## src/rtl/fifo_param_pkg.sv

```systemverilog
// Shared defaults and width helper for the parametrised FIFO.
// Count width is clog2(depth)+1 so a full FIFO can be represented.
package fifo_param_pkg;

  localparam int DEF_WORD_SIZE = 6;
  localparam int DEF_MEM_SIZE  = 8;

  function automatic int cnt_w(input int depth);
    return $clog2(depth) + 1;
  endfunction

  typedef logic [cnt_w(DEF_MEM_SIZE)-1:0] count_t;

endpackage

```

## src/rtl/fifo_param_mem.sv

```systemverilog
// FIFO storage: one synchronous write port, one asynchronous read port.
// Read returns the pre-edge contents, so a same-edge write to the head slot is safe.
module fifo_param_mem #(
  parameter int W = 6,
  parameter int D = 8,
  parameter int A = $clog2(D)
) (
  input  logic         clk,
  input  logic         wr_en,
  input  logic [A-1:0] wr_addr,
  input  logic [W-1:0] wr_data,
  input  logic [A-1:0] rd_addr,
  output logic [W-1:0] rd_data
);

  logic [W-1:0] mem_q [D];

  always_ff @(posedge clk) begin
    if (wr_en) mem_q[wr_addr] <= wr_data;
  end

  assign rd_data = mem_q[rd_addr];

endmodule

```

## src/rtl/fifo_param.sv

```systemverilog
// Parametrised synchronous FIFO with thresholds, count and sticky errors.
// Define FIFO_PARAM_FWFT_EN for first-word fall-through reads.
module fifo_param
  import fifo_param_pkg::*;
#(
  parameter int WORD_SIZE = DEF_WORD_SIZE,
  parameter int MEM_SIZE  = DEF_MEM_SIZE,
  parameter int PTR_L     = $clog2(MEM_SIZE)
) (
  input  logic                 clk,
  input  logic                 reset,
  input  logic                 fifo_wr,
  input  logic [WORD_SIZE-1:0] fifo_data_in,
  input  logic                 fifo_rd,
  input  logic [PTR_L:0]       full_threshold,
  input  logic [PTR_L:0]       empty_threshold,
  input  logic                 error_clr,
  output logic [WORD_SIZE-1:0] fifo_data_out,
  output logic                 fifo_valid,
  output logic [PTR_L:0]       fifo_count,
  output logic                 fifo_full,
  output logic                 fifo_empty,
  output logic                 almost_full,
  output logic                 almost_empty,
  output logic                 err_ovf,
  output logic                 err_udf,
  output logic                 error
);

  localparam int CW = PTR_L + 1;
  localparam logic [CW-1:0]    FULL_CNT = CW'(MEM_SIZE);
  localparam logic [CW-1:0]    CNT_ONE  = CW'(1);
  localparam logic [PTR_L-1:0] PTR_ONE  = PTR_L'(1);

  logic [PTR_L-1:0] wr_ptr_q, wr_ptr_d;
  logic [PTR_L-1:0] rd_ptr_q, rd_ptr_d;
  logic [CW-1:0]    count_q, count_d;
  logic             ovf_q, ovf_d;
  logic             udf_q, udf_d;
  logic             rd_acc, wr_acc;
  logic [WORD_SIZE-1:0] head;

  assign fifo_count   = count_q;
  assign fifo_full    = (count_q == FULL_CNT);
  assign fifo_empty   = (count_q == '0);
  assign almost_full  = (count_q >= full_threshold);
  assign almost_empty = (count_q <= empty_threshold);
  assign err_ovf      = ovf_q;
  assign err_udf      = udf_q;
  assign error        = ovf_q | udf_q;

  assign rd_acc = fifo_rd & ~fifo_empty;
  assign wr_acc = fifo_wr & (~fifo_full | rd_acc);

  fifo_param_mem #(
    .W(WORD_SIZE),
    .D(MEM_SIZE),
    .A(PTR_L)
  ) u_mem (
    .clk    (clk),
    .wr_en  (wr_acc & ~reset),
    .wr_addr(wr_ptr_q),
    .wr_data(fifo_data_in),
    .rd_addr(rd_ptr_q),
    .rd_data(head)
  );

  always_comb begin
    wr_ptr_d = wr_ptr_q;
    rd_ptr_d = rd_ptr_q;
    count_d  = count_q;
    ovf_d    = ovf_q;
    udf_d    = udf_q;
    if (wr_acc) wr_ptr_d = wr_ptr_q + PTR_ONE;
    if (rd_acc) rd_ptr_d = rd_ptr_q + PTR_ONE;
    unique case (1'b1)
      wr_acc & ~rd_acc: count_d = count_q + CNT_ONE;
      rd_acc & ~wr_acc: count_d = count_q - CNT_ONE;
      default:          count_d = count_q;
    endcase
    // set events take priority over a same-cycle clear
    if (error_clr) begin
      ovf_d = 1'b0;
      udf_d = 1'b0;
    end
    if (fifo_wr & fifo_full & ~rd_acc) ovf_d = 1'b1;
    if (fifo_rd & fifo_empty)          udf_d = 1'b1;
  end

  always_ff @(posedge clk) begin
    if (reset) begin
      wr_ptr_q <= '0;
      rd_ptr_q <= '0;
      count_q  <= '0;
      ovf_q    <= 1'b0;
      udf_q    <= 1'b0;
    end else begin
      wr_ptr_q <= wr_ptr_d;
      rd_ptr_q <= rd_ptr_d;
      count_q  <= count_d;
      ovf_q    <= ovf_d;
      udf_q    <= udf_d;
    end
  end

`ifdef FIFO_PARAM_FWFT_EN
  assign fifo_data_out = head;
  assign fifo_valid    = ~fifo_empty;
`else
  logic [WORD_SIZE-1:0] data_q, data_d;
  logic                 valid_q, valid_d;

  always_comb begin
    data_d  = data_q;
    valid_d = rd_acc;
    if (rd_acc) data_d = head;
  end

  always_ff @(posedge clk) begin
    if (reset) begin
      data_q  <= '0;
      valid_q <= 1'b0;
    end else begin
      data_q  <= data_d;
      valid_q <= valid_d;
    end
  end

  assign fifo_data_out = data_q;
  assign fifo_valid    = valid_q;
`endif

endmodule

```

## config.mk

```make
export PLATFORM = ihp-sg13g2
export DESIGN_NAME = fifo_param
export DESIGN_NICKNAME = d
export VERILOG_FILES = /design/src/rtl/fifo_param_pkg.sv /design/src/rtl/fifo_param_mem.sv /design/src/rtl/fifo_param.sv
export SDC_FILE = /design/constraint.sdc
export NUM_CORES = 1
export LEC_CHECK = 0
export ABC_AREA = 1
export BUFFER_PORTS_ARGS = -buffer_cell sg13g2_buf_2
export CAP_MARGIN = 20
export CORE_ASPECT_RATIO = 1.75
export CORE_MARGIN = 20
export CORE_UTILIZATION = 53
export DETAILED_ROUTE_END_ITERATION = 6
export PLACE_DENSITY = 0.76
export SETUP_SLACK_MARGIN = 0.3
export SLEW_MARGIN = 20
export SYNTH_ARGS = -nofsm -noshare
export SYNTH_HDL_FRONTEND = slang
export SYNTH_HIERARCHICAL = 1
export SYNTH_SLANG_ARGS = --single-unit
```

## constraint.sdc

```tcl
create_clock -name clk -period 1.1 [get_ports clk]
set_input_delay 0.11 -clock clk [delete_from_list [all_inputs] [get_ports clk]]
set_output_delay 0.11 -clock clk [all_outputs]
set_load 0.005 [all_outputs]
```

## ihp-sg13g2_excerpts/config.mk

```make
# Excerpt of ihp-sg13g2/config.mk
# A value set with ?= is a default, which the design's own settings replace.
export DONT_USE_CELLS += \
sg13g2_lgcp_1 \
sg13g2_sighold \
sg13g2_slgcp_1 \
sg13g2_dfrbp_2
export CORE_MARGIN ?= 17.5
export PLACE_DENSITY ?= 0.65
export MIN_ROUTING_LAYER    ?= Metal2
export MAX_ROUTING_LAYER    ?= Metal5
```

## ihp-sg13g2_excerpts/tech.lef

```lef
# Excerpt of ihp-sg13g2/lef/sg13g2_tech.lef
LAYER Metal2
  TYPE ROUTING ;
  DIRECTION VERTICAL ;
  PITCH 0.48 ;
  WIDTH 0.20 ;
END Metal2
LAYER Metal3
  TYPE ROUTING ;
  DIRECTION HORIZONTAL ;
  PITCH 0.42 ;
  WIDTH 0.20 ;
END Metal3
LAYER Metal4
  TYPE ROUTING ;
  DIRECTION VERTICAL ;
  PITCH 0.48 ;
  WIDTH 0.20 ;
END Metal4
LAYER Metal5
  TYPE ROUTING ;
  DIRECTION HORIZONTAL ;
  PITCH 0.42 ;
  WIDTH 0.20 ;
END Metal5
# Excerpt of ihp-sg13g2/lef/sg13g2_stdcell.lef
SITE CoreSite
  CLASS CORE ;
  SIZE 0.48 BY 3.78 ;
END CoreSite
```

## ihp-sg13g2_excerpts/setRC.tcl

```tcl
# Excerpt of ihp-sg13g2/setRC.tcl
# Resistance in kohm and capacitance in pF, per um of wire. Final timing uses extracted values instead.
set_layer_rc -layer Metal2 -resistance 2.53519E-03 -capacitance 1.69121E-04
set_layer_rc -layer Metal3 -resistance 1.54329E-03 -capacitance 1.82832E-04
set_layer_rc -layer Metal4 -resistance 6.31424E-04 -capacitance 1.66454E-04
set_layer_rc -layer Metal5 -resistance 6.84051E-04 -capacitance 8.57431E-05
set_wire_rc -signal -resistance 2.07259E-03 -capacitance 1.73072E-04
set_wire_rc -clock -resistance 2.48603E-03 -capacitance 1.44812E-04
```

## ihp-sg13g2_excerpts/cells.lib

```liberty
/* Parts of the Liberty data used for synthesis and timing (excerpt, values as in the source).
   Cells: for some kinds of gate, the type with the most total area after synthesis (run 1). Some
   cells of the worst setup path after synthesis (run 1) are included. Some of that path's arcs have
   their delay table, with only the index points near the path's slews and loads. Further tables are
   examples, with their first few index points only. Other cells, attributes and tables are omitted.
   */
/* ihp-sg13g2/lib/sg13g2_stdcell_typ_1p20V_25C.lib */
library (sg13g2_stdcell_typ_1p20V_25C) {
  delay_model : table_lookup;
  capacitive_load_unit (1,pf);
  leakage_power_unit : "1pW";
  time_unit : "1ns";
  voltage_unit : "1V";
  nom_temperature : 25;
  nom_voltage : 1.2;
  operating_conditions (sg13g2_stdcell_typ_1p20V_25C) {
    process : 1;
    temperature : 25;
    voltage : 1.2;
  }
  lu_table_template (TIMING_DELAY_7x7ds1) {
    variable_1 : input_net_transition;
    variable_2 : total_output_net_capacitance;
  }
  power_lut_template (passive_POWER_7x1ds1) {
    variable_1 : input_transition_time;
  }
  cell (sg13g2_a21oi_1) {
    area : 9.072;
    cell_leakage_power : 114.477;
    pin (Y) {
      direction : "output";
      function : "!((A1*A2)+B1)";
    }
    pin (A1) {
      direction : "input";
      capacitance : 0.00301392;
    }
    pin (A2) {
      direction : "input";
      capacitance : 0.00304949;
    }
    pin (B1) {
      direction : "input";
      capacitance : 0.00287829;
    }
  }
  cell (sg13g2_and2_1) {
    area : 9.072;
    pin (X) {
      direction : "output";
      function : "(A*B)";
      timing () {
        related_pin : "A";
        timing_sense : positive_unate;
        timing_type : combinational;
        cell_fall (TIMING_DELAY_7x7ds1) {
          index_1 ("0.0186, 0.0966, 0.174");
          index_2 ("0.001, 0.0234");
          values ( \
            "0.0563805, 0.112298", \
            "0.0899375, 0.147249", \
            "0.110853, 0.169767" \
          );
        }
      }
    }
    pin (A) {
      direction : "input";
      capacitance : 0.00254256;
    }
    pin (B) {
      direction : "input";
      capacitance : 0.00253612;
    }
  }
  cell (sg13g2_buf_2) {
    area : 9.072;
    pin (X) {
      direction : "output";
      function : "A";
      timing () {
        related_pin : "A";
        timing_sense : positive_unate;
        timing_type : combinational;
        cell_rise (TIMING_DELAY_7x7ds1) {
          index_1 ("0.0186, 0.0966");
          index_2 ("0.001, 0.0468");
          values ( \
            "0.0560683, 0.126202", \
            "0.0935084, 0.164723" \
          );
        }
      }
    }
    pin (A) {
      direction : "input";
      capacitance : 0.00261926;
    }
  }
  cell (sg13g2_dfrbpq_1) {
    area : 48.9888;
    cell_leakage_power : 510.516;
    pin (Q) {
      direction : "output";
      function : "IQ";
      timing () {
        related_pin : "CLK";
        timing_sense : non_unate;
        timing_type : rising_edge;
        cell_fall (TIMING_DELAY_7x7ds1) {
          index_1 ("0.0186, 0.0966");
          index_2 ("0.0234, 0.039, 0.0648");
          values ( \
            "0.209118, 0.243731, 0.300859", \
            "0.246853, 0.281603, 0.338701" \
          );
        }
      }
    }
    pin (CLK) {
      direction : "input";
      capacitance : 0.00276968;
      internal_power () {
        rise_power (passive_POWER_7x1ds1) {
          index_1 ("0.0186, 0.0966");
          values ( \
            "0.0110468, 0.0106605" \
          );
        }
      }
    }
    pin (D) {
      direction : "input";
      capacitance : 0.00141962;
    }
    pin (RESET_B) {
      direction : "input";
      capacitance : 0.00508666;
    }
    ff (IQ,IQN) {
      clear : "RESET_B'";
      clocked_on : "CLK";
      next_state : "D";
    }
  }
  cell (sg13g2_inv_1) {
    area : 5.4432;
    cell_leakage_power : 63.0032;
    pin (Y) {
      direction : "output";
      function : "!(A)";
    }
    pin (A) {
      direction : "input";
      capacitance : 0.00286745;
    }
  }
  cell (sg13g2_nand2_1) {
    area : 7.2576;
    cell_leakage_power : 81.2456;
    pin (Y) {
      direction : "output";
      function : "!(A*B)";
    }
    pin (A) {
      direction : "input";
      capacitance : 0.00288593;
    }
    pin (B) {
      direction : "input";
      capacitance : 0.00297812;
    }
  }
  cell (sg13g2_nand2b_1) {
    area : 9.072;
    pin (Y) {
      direction : "output";
      function : "!(!A_N*B)";
      timing () {
        related_pin : "B";
        timing_sense : negative_unate;
        timing_type : combinational;
        cell_fall (TIMING_DELAY_7x7ds1) {
          index_1 ("0.0966, 0.174");
          index_2 ("0.001, 0.0234");
          values ( \
            "0.0611691, 0.167966", \
            "0.0754259, 0.198831" \
          );
        }
      }
    }
    pin (A_N) {
      direction : "input";
      capacitance : 0.00224218;
    }
    pin (B) {
      direction : "input";
      capacitance : 0.00302537;
    }
  }
  cell (sg13g2_nor4_2) {
    area : 21.7728;
    pin (Y) {
      direction : "output";
      function : "!(A+B+C+D)";
      timing () {
        related_pin : "A";
        timing_sense : negative_unate;
        timing_type : combinational;
        cell_rise (TIMING_DELAY_7x7ds1) {
          index_1 ("0.0966, 0.174");
          index_2 ("0.001, 0.0468");
          values ( \
            "0.13666, 0.41212", \
            "0.153314, 0.431654" \
          );
        }
      }
    }
    pin (A) {
      direction : "input";
      capacitance : 0.00575888;
    }
    pin (B) {
      direction : "input";
      capacitance : 0.00571716;
    }
    pin (C) {
      direction : "input";
      capacitance : 0.00567206;
    }
    pin (D) {
      direction : "input";
      capacitance : 0.00553397;
    }
  }
  cell (sg13g2_o21ai_1) {
    area : 9.072;
    cell_leakage_power : 126.64;
    pin (Y) {
      direction : "output";
      function : "!((A1+A2)*B1)";
    }
    pin (A1) {
      direction : "input";
      capacitance : 0.00337155;
    }
    pin (A2) {
      direction : "input";
      capacitance : 0.0033406;
    }
    pin (B1) {
      direction : "input";
      capacitance : 0.00320963;
    }
  }
}
```

### Word-level counts from Yosys, hierarchy flattened

Memory sizes are Yosys's and may differ from the RTL's. A register that Yosys moved wholly into a read port is not among the register bits.
Cells that the tools add are included.

* input port bits: 19
* bits in registers: 13
* memories: 1
* memory bits (writable): 48
* ROM bits: 0
* bits in latches: 0

Memories
* u_mem.mem_q: words 8, width 6, read ports 1, clocked after Yosys merged registers in 1, write ports 1, line fifo_param_mem.sv:16 `logic [W-1:0] mem_q [D];`

* reductions and logical operators: 4
* bitwise operators: 15
* $mul: 0
* equal/unequal tests: 1
* shifts and indexed selects: 0
* $add $sub $neg: 4
* divide/modulo/power cells: 0
* mux-type cells: 6
* magnitude comparators: 2

Operators with widths (count)
* bitwise AND 1 bit: 8
* one-hot mux 4 bit (2 select lines): 1
* adder 3 x 1 -> 3 bit, second input constant: 2
* nonzero test 2 bit: 3
* two-way mux 1 bit: 5
* inverter 1 bit: 5
* adder 4 x 1 -> 4 bit, second input constant: 1
* == test 4 bit, second input constant: 1
* greater-or-equal comparator 4 bit: 1
* less-or-equal comparator 4 bit: 1
* zero test 4 bit: 1
* subtractor 4 x 1 -> 4 bit, second input constant: 1
* bitwise OR 1 bit: 2

### Depth between registers and ports, before layout

Gate-level depths: netlist (run 1).

* depth after elaboration: 8
* depth in mapped cells: 10

### Cells and area by module

Netlist (run 1), hierarchy kept.

By module, submodules not included
* fifo_param_mem: cells each 320, area an instance 4548.7 µm², seq. area each 2351.5 µm², instances 1
* fifo_param: cells each 130, area an instance 1850.5 µm², seq. area each 930.8 µm², instances 1

### Worst setup path before layout (run 1)

Ideal clock, no wire load.

* path type: register -> register
* start: register count_q[0] (netlist: fifo_count[0])
* end: memory u_mem.mem_q[1][1]
* required time: 972 ps
* path buffers: 1
* arrival time: 1046 ps
* cell stages (with the launch flop): 10
* period minus slack after synthesis: 1174 ps
* setup slack: -74 ps
* cell sequence: dfrbpq_1 -> nor4_2 -> nand2b_1 -> and2_1 -> and2_1 -> nand2_2 -> nand2b_1 -> buf_2 -> nand2_1 -> o21ai_1

RTL lines
* from (decl): line fifo_param.sv:37 `logic [CW-1:0] count_q, count_d;`
* from (signal assigned): line fifo_param.sv:100 `count_q <= count_d;`
* == test 4 bit: line fifo_param.sv:44 `assign fifo_full = (count_q == FULL_CNT);`
* named net fifo_full: line fifo_param.sv:21 `output logic fifo_full,`
* inverter 1 bit: line fifo_param.sv:53 `assign wr_acc = fifo_wr & (~fifo_full | rd_acc);`
* bitwise OR 1 bit: line fifo_param.sv:53
* bitwise AND 1 bit: line fifo_param.sv:53
* bitwise AND 1 bit: line fifo_param.sv:61 `.wr_en (wr_acc & ~reset),`
* two-way mux 1 bit: line fifo_param_mem.sv:19 `if (wr_en) mem_q[wr_addr] <= wr_data;`
* two-way mux 1 bit (not written as such): line fifo_param_mem.sv:19
* to (decl): line fifo_param_mem.sv:16

The timed path passes the listed nets, and every way through them passes these cells.

### Worst setup path in the final report (run 1)

* start: register count_q[0] (netlist: fifo_count[0])
* end: register count_q[3] (netlist: fifo_count[3])

* cells in the longest elaborated chain, start to end: 8

Ends and longest elaborated chain
* zero test 4 bit: line fifo_param.sv:45 `assign fifo_empty = (count_q == '0);`
* inverter 1 bit: line fifo_param.sv:52 `assign rd_acc = fifo_rd & ~fifo_empty;`
* bitwise AND 1 bit: line fifo_param.sv:52
* bitwise OR 1 bit: line fifo_param.sv:53
* bitwise AND 1 bit: line fifo_param.sv:53
* inverter 1 bit: line fifo_param.sv:78 `rd_acc & ~wr_acc: count_d = count_q - CNT_ONE;`
* bitwise AND 1 bit: line fifo_param.sv:78
* one-hot mux 4 bit (2 select lines) or nonzero test 2 bit (tied branches)

Several ways; a longest one is shown, not always the timed one.
A chain may end at the register's enable or synchronous reset.

### Use of the excerpt's cells after synthesis (run 1)

Instances and area
* dfrbpq_1: count 67, area of all instances 3282.2 µm²
* nand2_1: count 121, area of all instances 878.2 µm²
* o21ai_1: count 49, area of all instances 444.5 µm²
* inv_1: count 61, area of all instances 332.0 µm²
* a21oi_1: count 34, area of all instances 308.4 µm²
* nand2b_1: count 16, area of all instances 145.2 µm²
* buf_2: count 5, area of all instances 45.4 µm²
* nor4_2: count 1, area of all instances 21.8 µm²
* and2_1: count 2, area of all instances 18.1 µm²
* other types (18): count 94, area of all instances 923.4 µm²
* total: count 450, area of all instances 6399.2 µm²

### Slew, load and delay along the worst setup path after synthesis (run 1)

Ideal clock, no wire load.

* path type: register -> register
* launch clock arrival: 0.0000 ns

Arc by arc
* dfrbpq_1: pins CLK to Q, edge in and out rise to fall, input transition 0.0000 ns, fanout 8, load 0.0374 pF, cell delay 0.2311 ns, output arrival 0.2311 ns
* nor4_2: pins A to Y, edge in and out fall to rise, input transition 0.1203 ns, fanout 2, load 0.0081 pF, cell delay 0.1849 ns, output arrival 0.4160 ns
* nand2b_1: pins B to Y, edge in and out rise to fall, input transition 0.1344 ns, fanout 2, load 0.0048 pF, cell delay 0.0874 ns, output arrival 0.5034 ns
* and2_1: pins A to X, edge in and out fall to fall, input transition 0.0542 ns, fanout 4, load 0.0111 pF, cell delay 0.0971 ns, output arrival 0.6005 ns
* and2_1: pins A to X, edge in and out fall to fall, input transition 0.0448 ns, fanout 2, load 0.0081 pF, cell delay 0.0856 ns, output arrival 0.6861 ns
* nand2_2: pins A to Y, edge in and out fall to rise, input transition 0.0378 ns, fanout 4, load 0.0195 pF, cell delay 0.0542 ns, output arrival 0.7403 ns
* nand2b_1: pins A_N to Y, edge in and out rise to rise, input transition 0.0594 ns, fanout 3, load 0.0085 pF, cell delay 0.0916 ns, output arrival 0.8319 ns
* buf_2: pins A to X, edge in and out rise to rise, input transition 0.0534 ns, fanout 10, load 0.0329 pF, cell delay 0.1219 ns, output arrival 0.9538 ns
* nand2_1: pins A to Y, edge in and out rise to fall, input transition 0.0776 ns, fanout 1, load 0.0031 pF, cell delay 0.0576 ns, output arrival 1.0114 ns
* o21ai_1: pins B1 to Y, edge in and out fall to rise, input transition 0.0414 ns, fanout 1, load 0.0014 pF, cell delay 0.0347 ns, output arrival 1.0461 ns

* arrival time: 1.0461 ns
* required time: 0.9722 ns
* setup slack: -0.0739 ns

==> out/summary.txt, run 1 <==
Slew headroom - 90.5%
CP max FO - 5
fraction of layout cells with a size suffix above 1 - 33.0%
commonest non-fill, non-tap cell in the layout - nand2_1
Fmax - 783 MHz
Critical path origin - fifo_count[0]
effective utilization at floorplan - 55.4%
vias per inst - 5.60
first-pass GRT wire length - 22100 um
sequential share of power - 46.1%
GP Congestion - 0.529
TNS Setup - -6.50 ns
worst skew pair latency - 0.29 ns
r2r startpoint - fifo_count[0]
total design power - 0.00876 W
Final Hold Viols - 0
RSZ-0062 raised after global routing - yes
Die X - 123 um
Final min period - 1.28 ns
Initial DRC Count - 258
final wirelength - 15000 um
Tapcells - 0
Pwr Density - 925 mW/mm2
top_reg_cell synth - dfrbpq_1
buffers and inverters on the worst path - 3
H-tree depth - 4
Rows - 37
chip height - 185 um
pre-CTS WS - -0.119 ns
most frequent cells in the layout - nand2_1, tiehi, inv_1, dfrbpq_1, buf_2
critical path required time - 1.27 ns
Global Route Usage Sum - 8.95%
max cap viols - 0
n_diodes - 0
measured slew at the worst slew-check pin - 0.239 ns
CP arrival - 1.45 ns
DR pass1 iterations - 4
max-fanout violation count - 1
Pins Over Slew Limit - 0
maximum root-to-sink buffer count - 2
I/O pin cnt - 37
Worst setup EP type - flip-flop
Internal - 0.00683 W
Sw Share - 22.0%
# DRC - 0
post-synthesis sequential area ratio - 51.3%
Final Setup Violations - 65
Area after DPL - 0.00768 mm2
CP cell instances - buf_1, buf_8, nor2_2, nand2_2, nand3_1, buf_4, nand2_2, a21oi_2, nand2_2, nand3_1, nand2_1, nand2_1, nor2b_1
status - finished, violations left
vias in the first global route - 3323
final setup margin - -0.177 ns
pin count of the biggest net entering global routing - 17
CP max stage delay - 0.18 ns
cell family with most CP delay - simple AND/OR/NAND/NOR gates
via count - 3679
die area - 0.0228 mm2
crit path kind - reg2reg
LEAKAGE - 224 nW
Congestion Overflow GR - 0
Synth Register Bits - 67
Setup crit start kind - flip-flop
Synthesis Warnings - 4
synth-to-layout area growth - 48.0%
Post-Syn Area - 0.00640 mm2
Clock transition at path regs - 0.03 ns
hold_sp - error_clr
cells after synthesis - 450
most frequent CP cell - nand2_2
Worst Skew - 0.00495 ns
antenna violations before repair - 0
syn_area_per_cell - 14.2 um2
area of the core - 0.0115 mm2
share of power burned in the clock network - 35.2%
CTS tree - done
I/O Buffers - 36
fin area - 0.00947 mm2
min-delay worst type - in2reg
maximum VDD drop - 0.0177 V
fin crit share - 116%
cts bufs inserted - 17
count of different cell masters after synthesis - 27
Root Driver - buf_8
DRT antenna net count - 0
failing checks - max-fanout violations, negative setup slack
Critical-path top delay cell - dfrbpq_2
NumNets Final - 665
Net Switching - 0.00193 W
CTS Sinks - 67
DP HPWL - 9930 um
per-cell routed wire length - 22.8 um
Comb pwr share - 18.7%
-- repair_timing --
item                                    4_1_cts  5_1_grt
setup buffers                                17       13
endpoints found under the setup margin       73       75
hold buffers                                  6        0
endpoints found under the hold margin         6        0
resized for setup                            91       37
pin swaps                                    25       11
-- sequential cells by signal (all words and copies together) (netlist names) --
name / cells
fifo_valid: 1
err_udf: 1
wr_ptr_q: 3
err_ovf: 1
fifo_data_out: 6
rd_ptr_q: 3
u_mem/mem_q: 48
fifo_count: 4
-- through the flow --
step,utilization (%),std cells,hold WS [ns]
6_report,82.0,657,0.0355
3_5_place_dp,66.5,591,0.281
2_1_floorplan,-,515,0.203
4_1_cts,80.0,644,0.0159
3_3_place_gp,66.5,591,0.276
5_1_grt,82.0,657,0.0211
-- logic make-up (layout without fill, tap and decap cells) --
family | count (synthesis) | in the layout | share of synthesized area [%]
and+or+nand+nor | 211 | 211 | 26.5
AOI/OAI and AO/OA | 88 | 88 | 12.7
buffers and inverters | 80 | 222 | 8.90
DFF | 67 | 67 | 51.3
other | 2 | 67 | 0.227
xor gates and xnor gates | 2 | 2 | 0.454
-- cell type report --
type | count | area (um2)
tie | 67 | 486
inverter | 62 | 385
timing repair buffer | 130 | 1610
sequential | 67 | 3290
clock buffer | 17 | 749
clock inverter | 13 | 70.8
multi-input combinational | 301 | 2870
fill | 412 | 2080
-- path summary, 6_finish.rpt --
check | depth (start not counted) | slack [ns] | endpoint
worst min-delay path | 4 | 0.04 | err_udf
worst max-delay path | 13 | -0.18 | fifo_count[3]
worst min register to register | 2 | 0.29 | fifo_data_out[4]
worst max register to register | 13 | -0.18 | fifo_count[3]
-- power by group through the flow --
| stage | Clock (W) | Combinational, W | Sequential, W |
|---|---|---|---|
| finish | 0.00309 | 0.00163 | 0.00404 |
| floorplan | 0 | 0.000816 | 0.00402 |
| CTS | 0.00313 | 0.00143 | 0.00403 |
| global route | 0.00324 | 0.00180 | 0.00407 |
| detailed placement | 0 | 0.00125 | 0.00404 |
| global placement | 0 | 0.00120 | 0.00403 |
-- cells in the mapped netlist, types with 2 or more instances --
cell	number	area, um2
a21oi_1	34	308
a22oi_1	4	43.4
and2_1	2	18.1
buf_1	3	21.8
buf_2	5	45.4
buf_4	8	116
buf_8	2	47.2
dfrbpq_1	67	3280
inv_1	61	332
nand2_1	121	878
nand2_2	2	21.8
nand2b_1	16	145
nand3_1	18	163
nor2_1	28	203
nor2_2	2	21.8
nor2b_1	10	90.7
nor3_1	5	45.4
nor3_2	3	49.0
o21ai_1	49	445
tiehi	2	14.5
xnor2_1	2	29.0
-- routing by layer --
metal | wire (um) | GRT usage [%] | vias to the layer above | part of all wire (%)
Metal1 | - | - | 1819 | -
Metal3 | 4690 | 9.93 | 233 | 31
Metal2 | 8750 | 27.8 | 1623 | 58
Metal5 | 4 | 0 | - | 0.027
Metal4 | 1550 | 0.821 | 4 | 10
-- worst min-delay path: cells and delay by family --
| family | cells | cell delay, ns |
|---|---|---|
| and+or+nand+nor | 1 | 0.04 |
| buffers and inverters | 2 | 0.08 |
| AOI/OAI and AO/OA | 1 | 0.05 |
(Power assumes the default switching activity.)
==> run 2, diff against run 1 <==
Settings changed: CORE_UTILIZATION 53 to 55, PLACE_DENSITY 0.76 to 0.75.
Clock period 1.1 ns to 1.3 ns, I/O delays scaled along.
==> run 2 against run 1 <==
Effect of this change: the run still ends with max-fanout violations, negative setup slack unresolved; final area shrank 1.6%; routed wire length is 0.99% higher; power is 15% lower; first-iteration DRC count rose by 30%; clock skew increased by 0.0021 ns; sequential power shrank 15%; hold slack worse by 0.011 ns; sequential cell count unchanged; non-clock buffer count is 7 lower; worst setup slack improved by 0.14 ns; utilization is 0.13 points higher; via count decreased by 0.87%; largest power group unchanged; highest routed layer unchanged.
==> out/summary.txt, run 2 (same netlist as run 1, synthesis figures left out) <==
DR pass1 iterations - 5 (+1)
failing checks - max-fanout violations, negative setup slack
Rows - 37 (unchanged)
vias in the first global route - 3210 (-3.4%)
min-delay worst type - in2reg
Final Setup Violations - 3 (-95%)
max cap viols - 0 (unchanged)
Pwr Density - 801 mW/mm2 (-13%)
Fill cells - 396 (-3.9%)
Worst setup EP type - flip-flop
Initial DRC Count - 336 (+30%)
die area - 0.0222 mm2 (-2.7%)
worst skew pair latency - 0.29 ns (about the same)
total design power - 0.00747 W (-15%)
critical path required time - 1.47 ns (+0.20 ns)
pre-CTS WS - -0.00221 ns (+0.117 ns)
GP Congestion - 0.453 (-14%)
maximum VDD drop - 0.0190 V (+7.6%)
per-cell routed wire length - 23.3 um (+2.1%)
Final Hold Viols - 0 (unchanged)
Worst Skew - 0.00705 ns (+0.00209 ns)
DRT antenna net count - 0 (unchanged)
reg2reg end - fifo_count[3]
CP arrival - 1.50 ns (+0.05 ns)
fraction of layout cells with a size suffix above 1 - 31.2% (-1.8 points)
max FFs per register - 48 (unchanged)
synth-to-layout area growth - 45.6%
R2R Setup Slk - -0.03 ns (+0.14 ns)
vias per inst - 5.61 (+0.20%)
LEAKAGE - 216 nW (-3.6%)
CTS Sinks - 67 (unchanged)
commonest non-fill, non-tap cell in the layout - nand2_1
fin crit share - 103% (-14 points)
Slew headroom - 89.8% (-0.72 points)
Die X - 122 um (-1.2%)
antenna violations before repair - 0 (unchanged)
effective utilization at floorplan - 56.4% (+0.98 points)
hold endpoint - u_mem/mem_q[5][3]
Congestion Overflow GR - 0 (unchanged)
tightest hold margin - 0.0248 ns (-0.0107 ns)
TNS Setup - -0.0342 ns (+6.47 ns)
H-tree depth - 4 (unchanged)
chip height - 183 um (-1.4%)
hold_sp - fifo_data_in[3]
pin count of the biggest net entering global routing - 17 (unchanged)
Fmax - 750 MHz (-4.2%)
dpl cells - 565 (-4.4%)
Setup crit start kind - flip-flop
Clock transition at path regs - 0.03 ns (about the same)
Final min period - 1.33 ns (+0.0561 ns)
maximum root-to-sink buffer count - 2 (unchanged)
Tapcells - 0 (unchanged)
first-pass GRT wire length - 20700 um (-6.6%)
fin cells - 650 (-1.1%)
RSZ-0062 raised after global routing - yes
cts bufs inserted - 17 (unchanged)
n_diodes - 0 (unchanged)
final setup margin - -0.0331 ns (+0.144 ns)
Global Route Usage Sum - 8.56% (-0.39 points)
Pins Over Slew Limit - 0 (unchanged)
Reg2Reg Depth - 12 (-1)
crit path kind - reg2reg
CTS tree - done
# DRC - 0 (unchanged)
most flop-heavy register - u_mem/mem_q
I/O pin cnt - 37 (unchanged)
r2r startpoint - fifo_count[3]
area of the core - 0.0113 mm2 (-1.7%)
status - finished, violations left
Hold Crit Depth - 3 (-1)
Root Driver - buf_8
measured slew at the worst slew-check pin - 0.257 ns (+0.0181 ns)
via count - 3647 (-0.87%)
I/O Buffers - 36 (unchanged)
max-fanout violation count - 1 (unchanged)
NumNets Final - 658 (-1.1%)
DP HPWL - 9410 um (-5.2%)
CP max FO - 3 (-2)
most frequent cells in the layout - nand2_1, inv_1, tiehi, dfrbpq_1, buf_2
final wirelength - 15100 um (+0.99%)
==> run 2: changes by cell type in the layout (fill, tap and decap cells not counted), sizes merged <==
cell	before	now
buf	141	136
dlygate4sd3	6	4
==> run 2: repair_timing <==
action | CTS | global route
endpoints found under the hold margin | 1 | 3
setup endpoints to repair | 61 | 69
pin swaps | 15 | 20
setup buffers | 30 | 21
hold buffers | 1 | 3
gates resized for setup | 84 | 50
==> run 2: how the worst max path moves through the flow <==
| stage | from | end | slack (ns) | cells past startpoint |
|---|---|---|---|---|
| 6_report | fifo_count[3] | fifo_count[3] | -0.03 | 12 |
| 5_1_grt | fifo_count[1] | u_mem/mem_q[4][0] | -0.07 | 11 |
| 4_1_cts | fifo_count[3] | u_mem/mem_q[4][5] | 0.08 | 11 |
| 2_1_floorplan | fifo_count[0] | u_mem/mem_q[2][1] | 0.17 | 9 |
| 3_5_place_dp | fifo_count[2] | u_mem/mem_q[4][3] | -0.002 | 8 |
| 3_3_place_gp | fifo_count[2] | u_mem/mem_q[4][4] | 0.04 | 8 |
==> run 2: metrics by stage <==
step / utilization [%] / cell area (um2)
5_1_grt: 82.2 / 9320
2_1_floorplan: - / 7020
3_3_place_gp: 64.7 / 7340
4_1_cts: 77.2 / 8760
6_report: 82.2 / 9320
3_5_place_dp: 64.7 / 7340
==> run 2: layer usage <==
metal | up-vias | GRT usage, % | routed length, um
Metal1 | 1789 | - | -
Metal2 | 1644 | 25.7 | 8880
Metal3 | 210 | 9.93 | 4800
Metal4 | 4 | 0.291 | 1450
Metal5 | - | 0 | 9
==> run 2: layout make-up <==
class	instances	area, um2	share of cell area (%)
repair buffers	123	1500	16.1
multi-input cells	301	2860	30.7
clock buffers	17	749	8.04
tie cells	67	486	5.22
inverters	62	357	3.83
flip-flops and latches	67	3290	35.3
clock inverters	13	70.8	0.759
==> run 2: power breakdown <==
part | internal (W) | total, W | switching (W)
Combinational | 0.000676 | 0.00143 | 0.000752
Sequential | 0.00326 | 0.00342 | 0.000162
Clock | 0.00187 | 0.00261 | 0.000745
Total | 0.00581 | 0.00747 | 0.00166
==> run 2: critical path, cell delays in order (launching register included) <==
cell and delay (ns):
dfrbpq_2 0.20, buf_8 0.08, buf_8 0.06, nor2_2 0.03
nand2_2 0.04, nand3_1 0.13, buf_4 0.12, nor2_2 0.08
a21oi_2 0.07, o21ai_1 0.17, nand2_1 0.09, nand2_1 0.04
nor2b_1 0.10
==> run 3, diff against run 2 <==
Settings changed: ABC_AREA 1 to 0, CELL_PAD_IN_SITES_DETAIL_PLACEMENT from default to 1, CELL_PAD_IN_SITES_GLOBAL_PLACEMENT from default to 2, CORE_UTILIZATION 55 to 43, PLACE_DENSITY 0.75 to 0.8.
==> run 3 against run 2 <==
Effect of this change: the run ends with max-fanout violations unresolved; via count shrank 32%; cell count shrank 31%; register-to-register slack gained 0.10 ns; final area shrank 10%; die area grew 16%; sequential share of layout area grew 3.9 points; hold slack gained 0.061 ns; clock power is essentially flat; global-route usage shrank 1.6 points; non-clock buffer count shrank 27; critical endpoint is now wr_ptr_q[2]; highest routed layer is now Metal4.
==> out/summary.txt, run 3 <==
post-synth top area cell - dfrbpq_1
Pins Over Slew Limit - 0 (unchanged)
most frequent cell after synthesis - dfrbpq_1
post-synthesis sequential area ratio - 53.6% (+2.3 points)
RSZ-0062 raised after global routing - yes
CTS Hold Bufs - 0 (-1)
vias per inst - 5.59 (-0.34%)
mux cell area share after synthesis - 24.4% (+24 points)
critical path required time - 1.47 ns (about the same)
Root Driver - buf_8
CP cell instances - nor3_2, nand3b_1, buf_1, buf_1, buf_1, buf_1, buf_1, buf_1, nand4_1, mux2_1
CP max FO - 4 (+1)
Slew headroom - 91.1% (+1.3 points)
Worst setup EP type - flip-flop
Pwr Density - 859 mW/mm2 (+7.3%)
CP max stage delay - 0.20 ns (about the same)
# DRC - 0 (unchanged)
Final min period - 1.23 ns (-0.103 ns)
Fmax - 813 MHz (+8.3%)
most flop-heavy register - u_mem/mem_q
via count - 2494 (-32%)
Final Hold Viols - 0 (unchanged)
sequential share of power - 46.5% (+0.6 points)
Setup crit start kind - flip-flop
share of power burned in the clock network - 36.3% (+1.3 points)
maximum root-to-sink buffer count - 2 (unchanged)
total design power - 0.00721 W (-3.5%)
first-pass GRT wire length - 18900 um (-8.8%)
reg2reg end - wr_ptr_q[2]
CTS tree - done
status - finished, violations left
I/O pin cnt - 37 (unchanged)
XOR/XNOR Fraction of Synth Area - 0.948% (+0.49 points)
most instantiated cells after synthesis - dfrbpq_1, mux2_1, nand2_1, nand2b_1
Comb pwr share - 17.2% (-1.9 points)
n_diodes - 0 (unchanged)
Critical path origin - fifo_count[0]
Synthesis Warnings - 4 (unchanged)
crit path kind - reg2reg
Finished Core Util - 60.3% (-22 points)
I/O Buffers - 36 (unchanged)
Die X - 130 um (+7.1%)
most frequent cells in the layout - tiehi, dfrbpq_1, mux2_1, buf_2, buf_1
Simple-Gate Fraction of Synth Area - 12.1% (-14 points)
tightest hold margin - 0.0863 ns (+0.0615 ns)
most frequent CP cell - buf_1
DRT antenna net count - 0 (unchanged)
commonest non-fill, non-tap cell in the layout - tiehi
Worst Skew - 0.00540 ns (-0.00165 ns)
LEAKAGE - 368 nW (+70%)
Congestion Overflow GR - 0 (unchanged)
area of the core - 0.0139 mm2 (+23%)
R2R Setup Slk - 0.07 ns (+0.10 ns)
Synth Register Bits - 67 (unchanged)
area share of the largest cell type after synthesis - 53.6% (+2.3 points)
DP HPWL - 8700 um (-7.5%)
max-fanout violation count - 1 (unchanged)
Global Route Usage Sum - 6.92% (-1.6 points)
per-cell routed wire length - 28.2 um (+21%)
fraction of layout cells with a size suffix above 1 - 26.0% (-5.2 points)
fin crit share - 94.6% (-7.9 points)
max cap viols - 0 (unchanged)
failing checks - max-fanout violations
max FFs per register - 48 (unchanged)
Compound-Gate Fraction of Synth Area - 4.47% (-8.2 points)
final wirelength - 12600 um (-17%)
top_reg_cell synth - dfrbpq_1
CP arrival - 1.40 ns (-0.10 ns)
CP endpoint - wr_ptr_q[2]
r2r startpoint - fifo_count[0]
Clock transition at path regs - 0.03 ns (about the same)
Reg2Reg Depth - 10 (-2)
measured slew at the worst slew-check pin - 0.224 ns (-0.0327 ns)
Tapcells - 0 (unchanged)
TNS Setup - 0 ns (+0.0342 ns)
Initial DRC Count - 96 (-71%)
GP Congestion - 0.523 (+15%)
Sw Share - 19.3% (-3.0 points)
Internal - 0.00582 W (+0.21%)
min-delay worst type - in2reg
synth-to-layout area growth - 37.0%
Net Switching - 0.00139 W (-16%)
main combinational cell family by area after synthesis - multiplexers
DR pass1 iterations - 4 (-1)
syn_area_per_cell - 22.7 um2 (+59%)
count of different cell masters after synthesis - 36 (+33%)
worst skew pair latency - 0.29 ns (about the same)
Rows - 41 (+11%)
maximum VDD drop - 0.00734 V (-61%)
die area - 0.0258 mm2 (+16%)
cells after synthesis - 270 (-40%)
NumNets Final - 454 (-31%)
Final Setup Violations - 0 (-3)
pin count of the biggest net entering global routing - 17 (unchanged)
vias in the first global route - 2565 (-20%)
cts bufs inserted - 17 (unchanged)
CTS Sinks - 67 (unchanged)
effective utilization at floorplan - 44.0% (-12 points)
antenna violations before repair - 0 (unchanged)
Critical-path top delay cell - dfrbpq_2
H-tree depth - 4 (unchanged)
Synth area leaders - dfrbpq_1, mux2_1, mux4_1
Post-Syn Area - 0.00612 mm2 (-4.3%)
chip height - 198 um (+8.3%)
==> run 3: cell types whose count changed after synthesis, sizes merged, moves of 6 or more <==
cell	previous run	this run
nand3	18	1
nand2	123	20
nor3	8	2
mux2	0	57
inv	62	5
mux4	0	12
a21oi	35	12
o21ai	49	9
nor2	30	17
==> run 3: how the worst min path moves through the flow <==
stage,start,end,slack [ns],cells past startpoint
final,error_clr,err_ovf,0.09,4
after global routing,fifo_data_in[0],u_mem/mem_q[5][0],0.07,2
after CTS,error_clr,err_ovf,0.06,4
after detailed placement,fifo_data_out[0],fifo_data_out[0],0.29,2
after global placement,fifo_data_out[0],fifo_data_out[0],0.29,2
after floorplan,reset,fifo_count[1],0.25,2
==> run 3: area by class of cell <==
cell class | instances | area (um2)
Timing Repair Buffer | 96 | 1100
Multi-Input combinational cell | 181 | 2660
Clock buffer | 17 | 749
Sequential cell | 67 | 3290
Inverter | 5 | 34.5
Fill cell | 847 | 5520
Tie cell | 67 | 486
Clock inverter | 13 | 70.8
==> run 3: through the flow <==
step	cells	area [um2]	setup WS [ns]
after floorplan	335	6650	0.200
after global placement	374	6830	0.132
after detailed placement	374	6830	0.0986
after CTS	430	8110	0.0852
after global routing	446	8390	0.0241
final	446	8390	0.0696
==> run 3: kinds of logic after synthesis <==
family / after synthesis
buf+inv: 20
xor+xnor: 4
simple gates: 80
other cells: 2
flops: 67
mux: 69
compound gates: 28
==> run 3: metal layers <==
layer | GRT usage (%) | routed length [um] | up-vias
Metal2 | 20.5 | 7730 | 1142
Metal4 | 0 | 313 | 0
Metal5 | 0 | 0 | -
Metal1 | - | - | 1311
Metal3 | 8.82 | 4520 | 41
==> run 3: repair_timing <==
item,4_1_cts,5_1_grt
setup buffers,26,16
setup endpoints to repair,68,69
pin swaps,11,23
resized for setup,32,20
==> run 3: power groups by stage <==
| stage | Sequential [W] | Clock (W) | Combinational (W) |
|---|---|---|---|
| 2_1_floorplan | 0.00333 | 0 | 0.000619 |
| 3_3_place_gp | 0.00337 | 0 | 0.000851 |
| 3_5_place_dp | 0.00337 | 0 | 0.000864 |
| 4_1_cts | 0.00335 | 0.00266 | 0.00104 |
| 5_1_grt | 0.00338 | 0.00274 | 0.00134 |
| 6_report | 0.00335 | 0.00262 | 0.00124 |
==> run 3: critical path: cells and delay by family (launching register included) <==
family	cells	cell delay, ns
mux	1	0.17
flops	1	0.20
simple gates	3	0.33
buf+inv	6	0.41
